Note: the PDK is modified. The flow below ran on ASAP7 with modified .lib files, in which the cells' delays, pin capacitances and power were randomly rescaled. The results are therefore not those of the original ASAP7. The other PDK files (.lef, .gds, wire RC) are unchanged.

**config.mk**
```make
export PLATFORM = asap7
export DESIGN_NAME = n_bit_comparator
export DESIGN_NICKNAME = d
export VERILOG_FILES = /design/src/rtl/n_bit_comparator_pkg.sv /design/src/rtl/n_bit_comparator_cmp_core.sv /design/src/rtl/n_bit_comparator.sv
export SDC_FILE = /design/constraint.sdc
export NUM_CORES = 1
export LEC_CHECK = 0
export BUFFER_PORTS_ARGS = -buffer_cell BUFx2_ASAP7_75t_R
export CAP_MARGIN = 10
export CORE_AREA = 0.5 0.5 4.6 4.8
export CORNER = TC
export CTS_BUF_LIST = BUFx4_ASAP7_75t_R
export DETAILED_ROUTE_END_ITERATION = 12
export DIE_AREA = 0 0 5.1 5.3
export MAX_ROUTING_LAYER = M5
export PLACE_DENSITY = 0.73
export SLEW_MARGIN = 20
export SYNTH_ARGS = -nofsm -noshare
export SYNTH_HDL_FRONTEND = slang
export SYNTH_SLANG_ARGS = --single-unit
export TC_NLDM_LIB_FILES = /design/modified/asap7sc7p5t_AO_RVT_TT_nldm_211120.lib /design/modified/asap7sc7p5t_INVBUF_RVT_TT_nldm_220122.lib /design/modified/asap7sc7p5t_OA_RVT_TT_nldm_211120.lib /design/modified/asap7sc7p5t_SIMPLE_RVT_TT_nldm_211120.lib /design/modified/asap7sc7p5t_SEQ_RVT_TT_nldm_220123.lib
export TNS_END_PERCENT = 30
```
**constraint.sdc**
```tcl
# times in ps, capacitances in fF
create_clock -name clk -period 850 [get_ports clk]
set_input_delay 170 -clock clk [delete_from_list [all_inputs] [get_ports clk]]
set_output_delay 170 -clock clk [all_outputs]
set_load 10 [all_outputs]
```
**src/rtl/n_bit_comparator_pkg.sv**
```systemverilog
// n_bit_comparator_pkg: shared width default, compare result type and one-hot mapping
package n_bit_comparator_pkg;
    localparam int DEFAULT_WIDTH = 8;

    typedef enum logic [1:0] {LT, EQ, GT} cmp_result_t;

    function automatic logic [2:0] to_onehot(cmp_result_t r);
        return {r == LT, r == EQ, r == GT};
    endfunction
endpackage

```
**src/rtl/n_bit_comparator_cmp_core.sv**
```systemverilog
// cmp_core: combinational recursive magnitude compare; signed mode flips the sign bits so a plain unsigned tree applies
module cmp_core
    import n_bit_comparator_pkg::*;
#(
    parameter int WIDTH  = DEFAULT_WIDTH,
    parameter bit SIGNED = 1'b0
) (
    input  logic [WIDTH-1:0] a,
    input  logic [WIDTH-1:0] b,
    output cmp_result_t      result
);
    localparam logic [WIDTH-1:0] SIGN_MASK = SIGNED ? WIDTH'(1) << (WIDTH - 1) : '0;

    logic [WIDTH-1:0] ua;
    logic [WIDTH-1:0] ub;

    assign ua = a ^ SIGN_MASK;
    assign ub = b ^ SIGN_MASK;

    if (WIDTH == 1) begin : g_leaf
        assign result = (ua == ub) ? EQ : (ua[0] ? GT : LT);
    end else begin : g_split
        localparam int LO = WIDTH / 2;
        localparam int HI = WIDTH - LO;
        cmp_result_t r_hi;
        cmp_result_t r_lo;
        cmp_core #(.WIDTH(HI), .SIGNED(1'b0)) u_hi (
            .a      (ua[WIDTH-1:LO]),
            .b      (ub[WIDTH-1:LO]),
            .result (r_hi)
        );
        cmp_core #(.WIDTH(LO), .SIGNED(1'b0)) u_lo (
            .a      (ua[LO-1:0]),
            .b      (ub[LO-1:0]),
            .result (r_lo)
        );
        assign result = (r_hi == EQ) ? r_lo : r_hi;
    end
endmodule

```
**src/rtl/n_bit_comparator.sv**
```systemverilog
// n_bit_comparator: registered three-way compare with one-cycle latency and valid qualifier
module n_bit_comparator
    import n_bit_comparator_pkg::*;
#(
    parameter int WIDTH  = DEFAULT_WIDTH,
    parameter bit SIGNED = 1'b0
) (
    input  logic             clk,
    input  logic             rst_n,
    input  logic             in_valid,
    input  logic [WIDTH-1:0] a,
    input  logic [WIDTH-1:0] b,
    output logic             out_valid,
    output logic             lesser,
    output logic             equal,
    output logic             greater
);
    cmp_result_t result;

    cmp_core #(.WIDTH(WIDTH), .SIGNED(SIGNED)) u_core (
        .a      (a),
        .b      (b),
        .result (result)
    );

    // capture flags on valid input; flags hold when idle, reset wins over capture
    always_ff @(posedge clk) begin
        if (!rst_n) begin
            out_valid <= 1'b0;
            {lesser, equal, greater} <= 3'b000;
        end else begin
            out_valid <= in_valid;
            if (in_valid) {lesser, equal, greater} <= to_onehot(result);
        end
    end

`ifndef SYNTHESIS
    a_onehot: assert property (@(posedge clk) out_valid |-> $onehot({lesser, equal, greater}));
    a_latency: assert property (@(posedge clk) $past(rst_n) |-> out_valid == $past(in_valid));
`endif
endmodule

```
**asap7_excerpts/config.mk**
```make
# Excerpt of asap7/config.mk
# A value set with ?= is a default, which the design's own settings replace.
export DONT_USE_CELLS          = *x1p*_ASAP7* *xp*_ASAP7*
export DONT_USE_CELLS          += SDF* ICG*
export PLACE_DENSITY ?= 0.60
export MIN_ROUTING_LAYER       ?= M2
export MIN_CLK_ROUTING_LAYER   ?= M4
export MAX_ROUTING_LAYER       ?= M7
```
**asap7_excerpts/tech.lef**
```lef
# Excerpt of asap7/lef/asap7_tech_1x_201209.lef
LAYER M1
  TYPE ROUTING ;
  DIRECTION VERTICAL ;
  PITCH 0.036 ;
  WIDTH 0.018 ;
END M1
LAYER M2
  TYPE ROUTING ;
  DIRECTION HORIZONTAL ;
  WIDTH 0.018 ;
  PITCH 0.045 0.036 ;
END M2
LAYER M3
  TYPE ROUTING ;
  DIRECTION VERTICAL ;
  PITCH 0.036 ;
  WIDTH 0.018 ;
END M3
LAYER M4
  TYPE ROUTING ;
  DIRECTION HORIZONTAL ;
  PITCH 0.048 ;
  WIDTH 0.024 ;
END M4
LAYER M5
  TYPE ROUTING ;
  DIRECTION VERTICAL ;
  PITCH 0.048 ;
  WIDTH 0.024 ;
END M5
LAYER M6
  TYPE ROUTING ;
  DIRECTION HORIZONTAL ;
  PITCH 0.064 ;
  WIDTH 0.032 ;
END M6
LAYER M7
  TYPE ROUTING ;
  DIRECTION VERTICAL ;
  PITCH 0.064 ;
  WIDTH 0.032 ;
  TYPE ROUTING ;
  DIRECTION VERTICAL ;
END M7
# Excerpt of asap7/lef/asap7sc7p5t_28_R_1x_220121a.lef
SITE asap7sc7p5t
  CLASS CORE ;
  SIZE 0.054 BY 0.270 ;
END asap7sc7p5t
```
**asap7_excerpts/setRC.tcl**
```tcl
# Excerpt of asap7/setRC.tcl
# Resistance in kohm and capacitance in fF, per um of wire. Final timing uses extracted values instead.
set_layer_rc -layer M2 -resistance 4.62311E-02 -capacitance 1.84542E-01
set_layer_rc -layer M3 -resistance 3.63251E-02 -capacitance 1.53955E-01
set_layer_rc -layer M4 -resistance 2.03083E-02 -capacitance 1.89434E-01
set_layer_rc -layer M5 -resistance 1.93005E-02 -capacitance 1.71593E-01
set_layer_rc -layer M6 -resistance 1.18619E-02 -capacitance 1.76146E-01
set_layer_rc -layer M7 -resistance 1.25311E-02 -capacitance 1.47030E-01
set_wire_rc -signal -resistance 3.23151E-02 -capacitance 1.73323E-01
set_wire_rc -clock -resistance 5.13971E-02 -capacitance 1.44549E-01
```
**asap7_excerpts/modified/cells.lib**
```liberty
/* modified .lib (not the original values) */
/* Excerpt of the modified library that the flow read. It holds, for a selection of cell families,
   the type with the most instances after synthesis (run 1). It also covers part of the worst setup
   path after layout (run 1). Delay tables are given for some arcs of that path, cut to the rows and
   columns near its slews and loads. The other tables are samples, cut to their first index points.
   Units and nominal conditions, the same in each file, are given once. Everything else is left out.
   */
/* /design/modified/asap7sc7p5t_AO_RVT_TT_nldm_211120.lib (modified) */
library (asap7sc7p5t_AO_RVT_TT_nldm_211120) {
  delay_model : table_lookup;
  capacitive_load_unit (1,ff);
  leakage_power_unit : "1pW";
  time_unit : "1ps";
  voltage_unit : "1V";
  input_threshold_pct_fall : 50;
  input_threshold_pct_rise : 50;
  nom_voltage : 0.7;
  output_threshold_pct_fall : 50;
  output_threshold_pct_rise : 50;
  slew_lower_threshold_pct_fall : 10;
  slew_lower_threshold_pct_rise : 10;
  slew_upper_threshold_pct_fall : 90;
  slew_upper_threshold_pct_rise : 90;
  lu_table_template (delay_template_7x7_x1) {
    variable_1 : input_net_transition;
    variable_2 : total_output_net_capacitance;
  }
  cell (AOI21x1_ASAP7_75t_R) {
    area : 0.11664;
    leakage_power () {
      value : 140.924;
    }
    pin (Y) {
      direction : output;
      function : "(!A1 * !B) + (!A2 * !B)";
      timing () {
        related_pin : "A1";
        timing_sense : negative_unate;
        timing_type : combinational;
        cell_rise (delay_template_7x7_x1) {
          index_1 ("5, 10");
          index_2 ("0.36, 0.72");
          values ( \
            "12.2537, 14.5454", \
            "14.1242, 16.394" \
          );
        }
      }
    }
    pin (A1) {
      direction : input;
      capacitance : 0.789889;
      rise_capacitance : 0.780169;
      fall_capacitance : 0.789889;
    }
    pin (A2) {
      direction : input;
      capacitance : 0.683935;
      rise_capacitance : 0.683935;
      fall_capacitance : 0.68335;
    }
    pin (B) {
      direction : input;
      capacitance : 0.805403;
      rise_capacitance : 0.805403;
      fall_capacitance : 0.804004;
    }
  }
}
/* /design/modified/asap7sc7p5t_INVBUF_RVT_TT_nldm_220122.lib (modified) */
library (asap7sc7p5t_INVBUF_RVT_TT_nldm_211120) {
  lu_table_template (delay_template_7x7_x1) {
    variable_1 : input_net_transition;
    variable_2 : total_output_net_capacitance;
  }
  power_lut_template (power_template_7x7_x1) {
    variable_1 : input_transition_time;
    variable_2 : total_output_net_capacitance;
  }
  cell (BUFx2_ASAP7_75t_R) {
    area : 0.0729;
    pin (Y) {
      direction : output;
      function : "A";
      timing () {
        related_pin : "A";
        timing_sense : positive_unate;
        timing_type : combinational;
        cell_rise (delay_template_7x7_x1) {
          index_1 ("10, 20, 40");
          index_2 ("2.88, 5.76, 11.52");
          values ( \
            "25.779, 32.9218, 46.2705", \
            "29.5974, 36.5807, 49.9263", \
            "36.0064, 43.0626, 56.4652" \
          );
        }
      }
    }
    pin (A) {
      direction : input;
      capacitance : 0.507565;
      rise_capacitance : 0.507565;
      fall_capacitance : 0.507518;
    }
  }
  cell (BUFx3_ASAP7_75t_R) {
    area : 0.08748;
    leakage_power () {
      value : 249.656;
    }
    pin (Y) {
      direction : output;
      function : "A";
    }
    pin (A) {
      direction : input;
      capacitance : 0.59811;
      rise_capacitance : 0.59811;
      fall_capacitance : 0.598088;
    }
  }
  cell (INVx1_ASAP7_75t_R) {
    area : 0.04374;
    leakage_power () {
      value : 53.2052;
    }
    pin (Y) {
      direction : output;
      function : "!A";
      timing () {
        related_pin : "A";
        timing_sense : negative_unate;
        timing_type : combinational;
        cell_rise (delay_template_7x7_x1) {
          index_1 ("20, 40");
          index_2 ("0.72, 1.44, 2.88");
          values ( \
            "16.4623, 21.6814, 30.0537", \
            "22.2797, 29.392, 40.0953" \
          );
        }
      }
      internal_power () {
        related_pin : "A";
        rise_power (power_template_7x7_x1) {
          index_1 ("5, 10");
          index_2 ("0.72, 1.44");
          values ( \
            "0.144675, 0.148461", \
            "0.138322, 0.141893" \
          );
        }
      }
    }
    pin (A) {
      direction : input;
      capacitance : 0.440149;
      rise_capacitance : 0.440149;
      fall_capacitance : 0.439949;
    }
  }
}
/* /design/modified/asap7sc7p5t_OA_RVT_TT_nldm_211120.lib (modified) */
library (asap7sc7p5t_OA_RVT_TT_nldm_211120) {
  lu_table_template (delay_template_7x7_x1) {
    variable_1 : input_net_transition;
    variable_2 : total_output_net_capacitance;
  }
  power_lut_template (power_template_7x7_x1) {
    variable_1 : input_transition_time;
    variable_2 : total_output_net_capacitance;
  }
  cell (OA211x2_ASAP7_75t_R) {
    area : 0.11664;
    leakage_power () {
      value : 240.838;
    }
    pin (Y) {
      direction : output;
      function : "(A1 * B * C) + (A2 * B * C)";
      timing () {
        related_pin : "A1";
        timing_sense : positive_unate;
        timing_type : combinational;
        cell_rise (delay_template_7x7_x1) {
          index_1 ("5, 10, 20");
          index_2 ("1.44, 2.88");
          values ( \
            "35.6874, 41.3669", \
            "37.5988, 43.2854", \
            "41.7975, 47.4635" \
          );
        }
      }
      internal_power () {
        related_pin : "C";
        when : "(!A1 * A2 * B)";
        rise_power (power_template_7x7_x1) {
          index_1 ("5, 10");
          index_2 ("1.44, 2.88");
          values ( \
            "0.140487, 0.145102", \
            "0.139016, 0.143734" \
          );
        }
      }
    }
    pin (A1) {
      direction : input;
      capacitance : 0.356307;
      rise_capacitance : 0.35268;
      fall_capacitance : 0.356307;
    }
    pin (A2) {
      direction : input;
      capacitance : 0.377343;
      rise_capacitance : 0.377155;
      fall_capacitance : 0.377343;
    }
    pin (B) {
      direction : input;
      capacitance : 0.287483;
      rise_capacitance : 0.287483;
      fall_capacitance : 0.282911;
    }
    pin (C) {
      direction : input;
      capacitance : 0.295251;
      rise_capacitance : 0.295251;
      fall_capacitance : 0.288975;
    }
  }
}
/* /design/modified/asap7sc7p5t_SIMPLE_RVT_TT_nldm_211120.lib (modified) */
library (asap7sc7p5t_SIMPLE_RVT_TT_nldm_211120) {
  lu_table_template (delay_template_7x7_x1) {
    variable_1 : input_net_transition;
    variable_2 : total_output_net_capacitance;
  }
  cell (AND2x2_ASAP7_75t_R) {
    area : 0.08748;
    leakage_power () {
      value : 236.662;
    }
    pin (Y) {
      direction : output;
      function : "(A * B)";
      timing () {
        related_pin : "A";
        timing_sense : positive_unate;
        timing_type : combinational;
        cell_rise (delay_template_7x7_x1) {
          index_1 ("5, 10");
          index_2 ("1.44, 2.88, 5.76");
          values ( \
            "19.033, 22.5426, 28.6403", \
            "20.2194, 23.7184, 29.8396" \
          );
        }
      }
    }
    pin (A) {
      direction : input;
      capacitance : 0.357661;
      rise_capacitance : 0.357661;
      fall_capacitance : 0.347876;
    }
    pin (B) {
      direction : input;
      capacitance : 0.389478;
      rise_capacitance : 0.389258;
      fall_capacitance : 0.389478;
    }
  }
  cell (MAJx3_ASAP7_75t_R) {
    area : 0.1458;
    leakage_power () {
      value : 247.801;
    }
    pin (Y) {
      direction : output;
      function : "(A * B) + (A * C) + (B * C)";
      timing () {
        related_pin : "A";
        timing_sense : positive_unate;
        timing_type : combinational;
        cell_rise (delay_template_7x7_x1) {
          index_1 ("5, 10");
          index_2 ("1.44, 2.88, 5.76");
          values ( \
            "21.4664, 24.2108, 28.7208", \
            "22.7814, 25.5228, 30.0291" \
          );
        }
      }
    }
    pin (A) {
      direction : input;
      capacitance : 0.573137;
      rise_capacitance : 0.573137;
      fall_capacitance : 0.572821;
    }
    pin (B) {
      direction : input;
      capacitance : 1.08367;
      rise_capacitance : 1.07428;
      fall_capacitance : 1.08367;
    }
    pin (C) {
      direction : input;
      capacitance : 0.920191;
      rise_capacitance : 0.920191;
      fall_capacitance : 0.918856;
    }
  }
  cell (NAND2x1_ASAP7_75t_R) {
    area : 0.08748;
    leakage_power () {
      value : 101.271;
    }
    pin (Y) {
      direction : output;
      function : "(!A) + (!B)";
      timing () {
        related_pin : "A";
        timing_sense : negative_unate;
        timing_type : combinational;
        cell_rise (delay_template_7x7_x1) {
          index_1 ("5, 10");
          index_2 ("0.72, 1.44, 2.88");
          values ( \
            "10.4809, 13.4747, 19.314", \
            "12.2134, 15.3055, 21.1254" \
          );
        }
      }
    }
    pin (A) {
      direction : input;
      capacitance : 1.04959;
      rise_capacitance : 1.04959;
      fall_capacitance : 1.01121;
    }
    pin (B) {
      direction : input;
      capacitance : 1.04975;
      rise_capacitance : 1.04817;
      fall_capacitance : 1.04975;
    }
  }
  cell (OR3x1_ASAP7_75t_R) {
    area : 0.08748;
    leakage_power () {
      value : 144.228;
    }
    pin (Y) {
      direction : output;
      function : "(A) + (B) + (C)";
      timing () {
        related_pin : "A";
        timing_sense : positive_unate;
        timing_type : combinational;
        cell_rise (delay_template_7x7_x1) {
          index_1 ("5, 10, 20");
          index_2 ("0.72, 1.44");
          values ( \
            "14.9013, 18.3288", \
            "16.778, 20.1991", \
            "19.998, 23.4274" \
          );
        }
      }
    }
    pin (A) {
      direction : input;
      capacitance : 0.490952;
      rise_capacitance : 0.490952;
      fall_capacitance : 0.489212;
    }
    pin (B) {
      direction : input;
      capacitance : 0.459041;
      rise_capacitance : 0.449647;
      fall_capacitance : 0.459041;
    }
    pin (C) {
      direction : input;
      capacitance : 0.459279;
      rise_capacitance : 0.449008;
      fall_capacitance : 0.459279;
    }
  }
  cell (XNOR2x1_ASAP7_75t_R) {
    area : 0.17496;
    leakage_power () {
      value : 255.583;
    }
    pin (Y) {
      direction : output;
      function : "(A * B) + (!A * !B)";
      timing () {
        related_pin : "A";
        timing_sense : positive_unate;
        timing_type : combinational;
        when : "B";
        cell_rise (delay_template_7x7_x1) {
          index_1 ("5, 10");
          index_2 ("0.72, 1.44, 2.88");
          values ( \
            "27.4468, 30.541, 35.4781", \
            "29.4909, 32.449, 37.4996" \
          );
        }
      }
    }
    pin (A) {
      direction : input;
      capacitance : 1.27643;
      rise_capacitance : 1.24854;
      fall_capacitance : 1.27643;
    }
    pin (B) {
      direction : input;
      capacitance : 1.27373;
      rise_capacitance : 1.26457;
      fall_capacitance : 1.27373;
    }
  }
}
/* /design/modified/asap7sc7p5t_SEQ_RVT_TT_nldm_220123.lib (modified) */
library (asap7sc7p5t_SEQ_RVT_TT_nldm_220123) {
  lu_table_template (delay_template_7x7) {
    variable_1 : input_net_transition;
    variable_2 : total_output_net_capacitance;
  }
  power_lut_template (passive_power_template_7x1) {
    variable_1 : input_transition_time;
  }
  cell (DFFHQNx1_ASAP7_75t_R) {
    area : 0.2916;
    leakage_power () {
      value : 268.792;
    }
    pin (QN) {
      direction : output;
      function : "IQN";
      timing () {
        related_pin : "CLK";
        timing_sense : non_unate;
        timing_type : rising_edge;
        cell_fall (delay_template_7x7) {
          index_1 ("10, 20");
          index_2 ("0.72, 1.44");
          values ( \
            "66.9321, 74.3604", \
            "71.5775, 79.0079" \
          );
        }
      }
    }
    pin (CLK) {
      direction : input;
      capacitance : 0.356052;
      rise_capacitance : 0.35585;
      fall_capacitance : 0.356052;
      internal_power () {
        when : "(!D * !QN)";
        fall_power (passive_power_template_7x1) {
          index_1 ("5, 10");
          values ( \
            "0.447593, 0.444916" \
          );
        }
      }
    }
    pin (D) {
      direction : input;
      capacitance : 0.419117;
      rise_capacitance : 0.419117;
      fall_capacitance : 0.41678;
    }
    ff (IQN,IQNN) {
      clocked_on : "CLK";
      next_state : "!D";
    }
  }
}
```
The following results are with the modified .lib, not the original.
[The excerpt's cells in the synthesized netlist (run 1)]
Cells by type
  INVx1: count 12, area of all instances 0.525 sq um
  DFFHQNx1: count 4, area of all instances 1.166 sq um
  OA211x2: count 4, area of all instances 0.467 sq um
  XNOR2x1: count 2, area of all instances 0.350 sq um
  AOI21x1: count 2, area of all instances 0.233 sq um
  NAND2x1: count 2, area of all instances 0.175 sq um
  OR3x1: count 2, area of all instances 0.175 sq um
  MAJx3: count 1, area of all instances 0.146 sq um
  AND2x2: count 1, area of all instances 0.087 sq um
  BUFx3: count 1, area of all instances 0.087 sq um
  BUFx2: count 1, area of all instances 0.073 sq um
  other types (11): count 15, area of all instances 1.925 sq um
  total: count 47, area of all instances 5.409 sq um

[Worst setup path after layout (run 1), arc by arc]
Extracted parasitics: loads include the wires, and delays are computed at the effective capacitance, not at the whole load.
Start of the path
  kind: register -> output
  launch clock arrival: 50.9 ps
Arc by arc
  DFFHQNx1: pins CLK -> QN, edges rise -> fall, wire delay to the input 0.0 ps, input slew 10.8 ps, output load 0.45 fF, arc delay 64.6 ps, output arrival 115.5 ps
  INVx1: pins A -> Y, edges fall -> rise, wire delay to the input 0.0 ps, input slew 22.8 ps, output load 1.43 fF, arc delay 22.7 ps, output arrival 138.2 ps
  BUFx2: pins A -> Y, edges rise -> rise, wire delay to the input 0.1 ps, input slew 26.2 ps, output load 10.08 fF, arc delay 48.2 ps, output arrival 186.5 ps
End of the path
  data arrival time: 187.2 ps
  required time: 680.0 ps
  slack: 492.8 ps

The following results are with the modified .lib, not the original.
==> results by group, run 1 <==
Detailed routing
  • Post-route DRC: 0
  • WL M3: 36 um
  • Routed via count: approximately 440
  • Routed wire length per instance: 0.820 um
  • Pre-Repair DR Iteration Count: 2
  • WL M2: 27 um
  • Final ANT Viol Nets: 0
  • Via density: about 4.4
  • Drt total wl: between 80 and 90 um
  • M4 Routed Length: 11 um
  • Iteration-0 DRC Markers: 3

Setup path
  • Critical path class: flop to primary output
  • Capture point of the worst path: greater
  • CP cell instances: INVx1, BUFx2
  • Required @ worst endpoint: just under 700 ps
  • Critical path fanouts, max: 2
  • Crit path from: greater$_SDFFE_PN0P_
  • Worst setup SP type: flop
  • CP Depth: 2
  • Reg2reg setup slack: 710 ps
  • Critical Path AT: 187 ps
  • Depth of the most critical reg-to-reg path: 3
  • Slowest CP cell: DFFHQNx1
  • Worst path bufs/invs: 2
  • CP delay by family, top: buffers and inverters
  • CP max stage delay: ~65 ps
  • CP endpoint kind: primary output
  • Worst R2R End: greater$_SDFFE_PN0P_
  • R2r startpoint: greater$_SDFFE_PN0P_

Logic synthesis
  • Cell variety after synth: 22
  • Post-synthesis sequential area ratio: between 20% and 30%
  • Warning count from the yosys run: 1
  • Yosys top cell area share: 21.6%
  • Synth top area cells: DFFHQNx1 22%, INVx1 9.7%, OA211x2 8.6%, OAI21x1 6.5%, XNOR2x1 6.5%
  • Mapped Nets: 66
  • Avg Cell Area, Syn: about 0.12 um^2
  • Post-Syn Area: 5.41 um^2
  • Mapped Cells: 47
  • FF+latch count, synth: 4
  • Yosys top cell by area: DFFHQNx1

GRT
  • Total congestion overflow: 0
  • Vias in the first global route: 499
  • Largest net degree at the start of global routing: 8
  • First-pass GRT wire length: 161 um
  • GRT Total Usage: 6.50%

STA
  • Tmin final: around 360 ps
  • Hold WS: 94.9 ps
  • Clk_skew: 0 ps
  • RSZ-0062 raised after global routing: no
  • Setup violators final: 0
  • Tcrit/Tclk final: 42.0%
  • Setup TNS: 0 ps
  • Worst Tran Pin Value: between 50 and 60 ps
  • Max Freq: 2.80 GHz
  • Fin. Hold Viols: 0
  • Final Max Slew Viols: 0
  • Slew margin rel.: 81.9%

Power and ir drop
  • Pleak: 6.90 nW
  • Sequential share of power: between 20% and 30%
  • Pwr/cell area: 2500 nW/um^2
  • Clock power share: 39.7%
  • Switching share of total power: approximately 28%
  • Combinational power share: 36.5%
  • Internal: 0.0144 mW
  • P_sw: roughly 0.0057 mW
  • Peak supply drop: 0.482 mV
  • Power Total: about 0.02 mW

Layout
  • Fin nets: 91
  • Post-route cell area: 8.03 um^2
  • Diode count: 0
  • Share of cells above drive strength 1: approximately half
  • Area growth syn-to-layout: 48.5%

Die
  • Core area: 16.4 um^2
  • Die Ht: 5.30 um
  • Top-Level Pins: 23
  • Initial Util: 33.0%
  • Die ar.: 27.0 um^2
  • DIE WIDTH: 5.10 um
  • Site row count: 15

CTS
  • Post-CTS sizing: 0
  • CTS root buf: BUFx4
  • CTS Buffer Depth: 2
  • Post-CTS Hold Buffers: 0
  • Post-CTS setup repair buffer count: 0
  • Num CTS Buffers: 3
  • H-Tree Depth: 1
  • Clock Pin Slew Worst Setup and Hold Paths: approximately 11 ps
  • Worst skew pair latency: 51 ps
  • Clock Sink Count: 4
  • CTS tree: done

Run
  • Maxcap violations: 0

Placed design
  • GP Congestion: between 0.5 and 0.6
  • Post-DP Area: roughly 7.7 um^2
  • Final HPWL DP: between 70 and 80 um
  • IO buf count: 22

Outcome
  • Status: finished clean

Hold path
  • Hold Crit Class: flop to flop
  • Min-delay src: greater$_SDFFE_PN0P_
synth_stat cells (all sizes together):
master	n
DFFHQN	4
AND2	1
OAI21	3
MAJ	1
AOI221	1
AO32	1
NAND2	2
OA211	4
XNOR2	3
AOI22	1
AO22	1
AND3	1
AOI21	2
XOR2	3
AO21	2
INV	13
BUF	2
OR3	2
how the worst min path moves through the flow:
stage / to / slack (ps) / depth (start not counted)
final: greater$_SDFFE_PN0P_ / 95 / 3
after global routing: greater$_SDFFE_PN0P_ / 102 / 3
after CTS: greater$_SDFFE_PN0P_ / 96 / 3
after detailed placement: greater$_SDFFE_PN0P_ / 96 / 3
after global placement: greater$_SDFFE_PN0P_ / 95 / 3
after floorplan: greater$_SDFFE_PN0P_ / 153 / 3
power groups by stage:
stage                     Clock (mW)  Sequential (mW)  Combinational (mW)
final                        0.00800          0.00478             0.00734
after global routing         0.00855          0.00480             0.00776
after CTS                    0.00809          0.00479             0.00741
after detailed placement           0          0.00489             0.00741
after global placement             0          0.00489             0.00733
after floorplan                    0          0.00488             0.00503
per-stage QoR:
stage / std cells / util, % / setup WS (ps)
6_report: 100 / 49.0 / 493
2_1_floorplan: 47 / - / 457
4_1_cts: 100 / 49.0 / 492
5_1_grt: 100 / 49.0 / 487
3_3_place_gp: 97 / 47.1 / 440
3_5_place_dp: 97 / 47.1 / 439
per-layer routing:
metal	vias to the layer above	global-route usage, %	part of all wire, %
M7	-	-	0
M6	0	-	0
M5	0	4.16	8.5
M4	11	2.83	13
M3	28	8.81	44
M2	208	9.05	33
M1	197	-	-
tightest hold or removal path: stages (launching register included):
cell	delay, ps
DFFHQNx1	66
INVx1	17
OAI21x1	19
AOI21x1	11
sequential cells by signal (all words and copies together) (netlist names):
signal,cells
out_valid,1
equal,1
greater,1
lesser,1
final cells by class:
cell class | count | area (um^2)
Clock buffer | 3 | 0.306
Fill cell | 113 | 8.37
Inverter | 13 | 0.583
Multi-Input combinational cell | 28 | 3.50
Sequential cell | 4 | 1.17
Tap cell | 30 | 0.875
Timing Repair Buffer | 22 | 1.60
layout by cell type, fill, tap and decap left out:
cell and n:
AOI21x1 2, BUFx2 22, AND3x1 1, AOI221x1 1, XNOR2x1 2, DFFHQNx1 4, INVx2 1, OAI21x1 3
INVx1 12, AOI22x1 1, XOR2x1 1, XNOR2x2 1, OA211x2 4, NAND2x1 2, AO22x1 1, AO32x1 1
OR3x1 2, BUFx4 3, AO21x1 2, MAJx3 1, AND2x2 1, XOR2x2 2
logic make-up (layout without fill, tap and decap cells):
| group | count (synthesis) | count (layout) | synth area share (%) |
|---|---|---|---|
| AO/OA/AOI/OAI | 15 | 15 | 33.7 |
| flip-flops | 4 | 4 | 21.6 |
| AND/OR/NAND/NOR | 6 | 6 | 9.70 |
| buffers and inverters | 15 | 38 | 13.7 |
| adder cells (fa/ha/maj) | 1 | 1 | 2.70 |
| XOR/XNOR | 6 | 6 | 18.6 |
No activity file was read; power rests on OpenSTA's default activity.
==> inputs of run 2 (changes only) <==
ABC_AREA = 1   (was default)
CORE_AREA = default   (was 0.5 0.5 4.6 4.8)
CORE_ASPECT_RATIO = 1.25   (was default)
CORE_MARGIN = 0.5   (was default)
CORE_UTILIZATION = 35   (was default)
DIE_AREA = default   (was 0 0 5.1 5.3)
PLACE_DENSITY = 0.71   (was 0.73)
clock period = 370 ps   (was 850 ps; I/O delays follow)
The following results are with the modified .lib, not the original.
==> results by group, run 2 <==
Outcome
  • Status: finished clean

Setup path
  • Depth of the most critical reg-to-reg path: 2
  • CP endpoint kind: primary output
  • Critical path class: flop to primary output
  • Required @ worst endpoint: 296 ps
  • Critical path fanouts, max: 2
  • Worst setup SP type: flop
  • Critical Path AT: 195 ps

STA
  • RSZ-0062 raised after global routing: no
  • Setup TNS: 0 ps
  • Final Max Slew Viols: 0
  • Fin. Hold Viols: 0
  • Max Freq: 3.71 GHz
  • Slew margin rel.: 81.7%
  • Tcrit/Tclk final: 72.8%
  • Clk_skew: 0 ps
  • Worst Tran Pin Value: 58.7 ps
  • Setup violators final: 0
  • Tmin final: roughly 270 ps
  • Final WS setup: between 100 and 150 ps

Layout
  • Fin nets: approximately 130
  • FILL cells: ~150
  • Final cell count without fillers: roughly 150
  • Share of cells above drive strength 1: roughly 44%
  • Leading cell type in the layout, fill and taps excluded: NOR2x1
  • Most frequent cells in the layout: 31 x NOR2x1, 22 x BUFx2, 12 x INVx1
  • Area growth syn-to-layout: 35.4%
  • Diode count: 0

Logic synthesis
  • FF+latch count, synth: 4
  • Post-synthesis xor/xnor area fraction: 0%
  • Cell variety after synth: 16
  • Share of flip-flops with an asynchronous set or reset: 0%
  • Most common cell in the netlist: NOR2x1
  • Synth top area cells: NOR2x1 33%, DFFHQNx1 14%, NOR2x2 8.8%, AND2x4 7.1%, INVx1 6.3%
  • Adder-cell share of the synthesized area: 3.17%
  • Post-synth top cells: 31 x NOR2x1, 12 x INVx1, 6 x NAND2x1
  • Post-synthesis sequential area ratio: 14.1%
  • Post-Syn Area: 8.27 um^2
  • Compound-gate portion of the synthesized area: 6.70%
  • Main combinational cell family by area after synthesis: simple AND/OR/NAND/NOR gates
  • Mapped Nets: around 100
  • Avg Cell Area, Syn: 0.0996 um^2
  • Yosys top cell area share: 32.8%
  • Post-synth top flop: DFFHQNx1
  • Yosys top cell by area: NOR2x1
  • Mapped Cells: 83
  • Post-synthesis simple-gate area fraction: 65.1%
  • Warning count from the yosys run: 1

CTS
  • CTS Buffer Depth: 2
  • Worst skew pair latency: 51 ps
  • H-Tree Depth: 1
  • Clock Sink Count: 4
  • CTS tree: done
  • Post-CTS sizing: 0
  • Clock Pin Slew Worst Setup and Hold Paths: 11 ps
  • Post-CTS setup repair buffer count: 0
  • Num CTS Buffers: 3
  • Post-CTS Hold Buffers: 0
  • CTS root buf: BUFx4

Detailed routing
  • M4 Routed Length: approximately 6 um
  • Final ANT Viol Nets: 0
  • Highest routed metal layer: M5
  • Routed wire length per instance: 0.683 um
  • WL M3: 45 um
  • Iteration-0 DRC Markers: 0
  • Post-route DRC: 0
  • Drt total wl: 99 um
  • WL M2: 37 um
  • Routed via count: between 600 and 700
  • Pre-Repair DR Iteration Count: 1
  • Via density: 4.28

Die
  • DIE WIDTH: 5.35 um
  • Die ar.: 34.4 um^2
  • Initial Util: between 30% and 40%
  • Core area: 21.9 um^2
  • Die Ht: 6.43 um
  • Site row count: 19
  • Top-Level Pins: 23

Run
  • Maxcap violations: 0

Power and ir drop
  • Internal: approximately 0.036 mW
  • P_sw: 0.0193 mW
  • Pwr/cell area: 4970 nW/um^2
  • Clock power share: 32.8%
  • Power Total: 0.0557 mW
  • Combinational power share: 47.2%
  • Peak supply drop: 1.70 mV
  • Sequential share of power: 19.9%
  • Pleak: approximately 10 nW
  • Switching share of total power: between 30% and 40%

Placed design
  • Dpl ws: 128 ps
  • IO buf count: 22
  • GP Congestion: 0.473
  • DP Cell Count: 142
  • Final HPWL DP: 99.3 um

GRT
  • First-pass GRT wire length: between 200 and 250 um
  • GRT Total Usage: 5.79%
  • Total congestion overflow: 0
  • Vias in the first global route: 647
  • Largest net degree at the start of global routing: 6

Hold path
  • WHS Path Cells: 2
  • Hold Crit Class: input pin to flop
run 2: cell types whose count changed after synthesis, moves of 2 or more:
cell	change
NOR2x2	+5
OR3x1	-2
NAND2x1	+4
MAJx2	+2
AND2x4	+4
XOR2x2	-2
INVx2	+4
XNOR2x1	-2
AND2x2	+4
OA211x2	-4
NOR2x1	+31
run 2: cell families after synthesis:
kind of cell,after synthesis
DFF,4
and+or+nand+nor,54
buffers and inverters,18
AOI/OAI and AO/OA,5
adders and majority gates,2
run 2: worst paths after layout:
kind                         from              endpoint  slack (ps)
max           lesser$_SDFFE_PN0P_                lesser         101
min                         rst_n    equal$_SDFFE_PN0P_          39
max reg2reg  greater$_SDFFE_PN0P_  greater$_SDFFE_PN0P_         225
min reg2reg   lesser$_SDFFE_PN0P_   lesser$_SDFFE_PN0P_          80
run 2: area by class of cell:
cell class              count  area, um^2  share of cell area (%)
repair buffers             22        1.60                    14.3
multi-input cells          61        6.20                    55.3
inverters                  17       0.816                    7.29
clock buffers               3       0.306                    2.73
well taps                  38        1.11                    9.90
flip-flops and latches      4        1.17                    10.4
run 2: worst max-delay path: stages (launching register included):
cell      delay, ps
DFFHQNx1         76
INVx1            20
BUFx2            47
run 2: stage by stage:
step	hold slack [ps]	utilization, %	instance area (um^2)
after global placement	79.6	49.8	10.9
after global routing	38.8	51.2	11.2
after detailed placement	80.1	49.8	10.9
after CTS	38.6	51.2	11.2
final	39.2	51.2	11.2
after floorplan	69.8	-	8.27
run 2: power by group through the flow:
stage / registers [mW] / clock network [mW] / logic, mW
floorplan: 0.0113 / 0 / 0.0195
global placement: 0.0113 / 0 / 0.0262
detailed placement: 0.0113 / 0 / 0.0265
CTS: 0.0111 / 0.0185 / 0.0266
global route: 0.0111 / 0.0192 / 0.0276
finish: 0.0111 / 0.0183 / 0.0263
run 2: per-layer routing:
layer | global-route usage, % | vias to the layer above
M1 | - | 288
M2 | 8.38 | 284
M3 | 8.50 | 30
M4 | 2.16 | 18
M5 | 2.91 | 0
M6 | - | 0
M7 | - | -
==> inputs of run 3 (changes only) <==
PLACE_DENSITY = 0.73   (was 0.71)
clock period = 240 ps   (was 370 ps; I/O delays follow)
The following results are with the modified .lib, not the original.
==> results by group, run 3 (synthesis gave the netlist of run 2 again) <==
Outcome
  • Status: finished clean

Placed design
  • GP Congestion: 0.491
  • Final HPWL DP: 103 um
  • Dpl ws: 21.4 ps
  • DP Cell Count: 142
  • IO buf count: 22

Layout
  • Diode count: 0
  • Reg area: 1.17 um^2
  • Area growth syn-to-layout: 38.3%
  • Final cell count without fillers: 146
  • FILL cells: ~140
  • Leading cell type in the layout, fill and taps excluded: NOR2x1
  • Most frequent cells in the layout: 31 x NOR2x1, 20 x BUFx2, 12 x INVx1
  • Share of cells above drive strength 1: 44.4%
  • Fin nets: 129
  • Finished Core Util: 52.2%
  • Multi-input logic area: around 6.2 um^2

Die
  • DIE WIDTH: roughly 5.3 um
  • Die ar.: 34.4 um^2
  • Core area: 21.9 um^2
  • Site row count: 19
  • Top-Level Pins: 23
  • Initial Util: a little under two fifths
  • Die Ht: 6.43 um

CTS
  • Post-CTS Hold Buffers: 0
  • CTS tree: done
  • CTS Buffer Depth: 2
  • Clock Pin Slew Worst Setup and Hold Paths: around 11 ps
  • Num CTS Buffers: 3
  • Worst skew pair latency: just over 50 ps
  • Clock Sink Count: 4
  • H-Tree Depth: 1
  • CTS root buf: BUFx4

Detailed routing
  • WL M2: 36 um
  • Routed wire length per instance: 0.712 um
  • M4 Routed Length: 7 um
  • Via density: 4.31
  • Highest routed metal layer: M5
  • Pre-Repair DR Iteration Count: 1
  • Post-route DRC: 0
  • Iteration-0 DRC Markers: 0
  • Drt total wl: 104 um
  • Routed via count: ~630
  • WL M3: between 50 and 60 um
  • Final ANT Viol Nets: 0

STA
  • Final WS setup: 6.09 ps
  • RSZ-0062 raised after global routing: no
  • Max Freq: approximately 4.3 GHz
  • Setup violators final: 0
  • Fin. Hold Viols: 0
  • Hold WS: 12.8 ps
  • Final Max Slew Viols: 0
  • Tcrit/Tclk final: a little over nine tenths
  • Tmin final: 234 ps
  • Worst Tran Pin Value: roughly 58 ps
  • Slew margin rel.: about 80%
  • Clk_skew: 0 ps
  • Setup TNS: 0 ps

Power and ir drop
  • Pwr/cell area: roughly 7700 nW/um^2
  • Pleak: 10.4 nW
  • Peak supply drop: about 2.8 mV

GRT
  • First-pass GRT wire length: approximately 210 um
  • Largest net degree at the start of global routing: 6
  • GRT Total Usage: 6.21%
  • Vias in the first global route: around 700
  • Total congestion overflow: 0

Setup path
  • Required @ worst endpoint: 192 ps
  • Worst setup SP type: flop
  • Critical Path AT: 186 ps
  • Critical path class: flop to primary output
  • CP endpoint kind: primary output
  • Critical path fanouts, max: 2

Hold path
  • Hold Crit Class: input pin to flop

Run
  • Maxcap violations: 0
## run 3: cell types whose count changed in the layout (fill, tap and decap cells not counted)
cell    change
BUFx6f      +2
BUFx2       -2
BUFx3       +1
## run 3: cell type report
type	instances	area share (%)
clock buffers	3	2.68
inverters	17	7.14
multi-input cells	61	54.2
flip-flops and latches	4	10.2
well taps	38	9.69
repair buffers	23	16.1
## run 3: layer usage
metal	GRT usage [%]	up-vias
M1	-	290
M2	8.28	297
M3	9.90	27
M4	1.90	15
M5	3.29	0
M6	-	0
M7	-	-
## run 3: repair_timing
| action | in CTS | in global routing |
|---|---|---|
| setup buffers | 0 | 1 |
| setup endpoints to repair | 2 | 2 |
| resized for setup | 2 | 2 |
## run 3: stage by stage
stage | instance area (um^2) | total power [mW]
2_1_floorplan | 8.27 | 0.0475
5_1_grt | 11.4 | 0.0911
3_3_place_gp | 10.9 | 0.0578
3_5_place_dp | 10.9 | 0.0585
4_1_cts | 11.2 | 0.0868
6_report | 11.4 | 0.0875
## run 3: power by group
part           internal [mW]  switching [mW]
registers             0.0165        0.000524
clock network         0.0219         0.00635
logic                 0.0190          0.0232
total                 0.0574          0.0301
## run 3: worst paths after layout
kind	from	endpoint	slack, ps	cells past startpoint
min	rst_n	equal$_SDFFE_PN0P_	13	2
min reg2reg	equal$_SDFFE_PN0P_	equal$_SDFFE_PN0P_	83	2
max reg2reg	greater$_SDFFE_PN0P_	greater$_SDFFE_PN0P_	94	2
max	equal$_SDFFE_PN0P_	equal	6	2
## run 3: worst max-delay path: stages, from the launching register on
cell and delay (ps):
DFFHQNx1 77, INVx1 26, BUFx6f 32
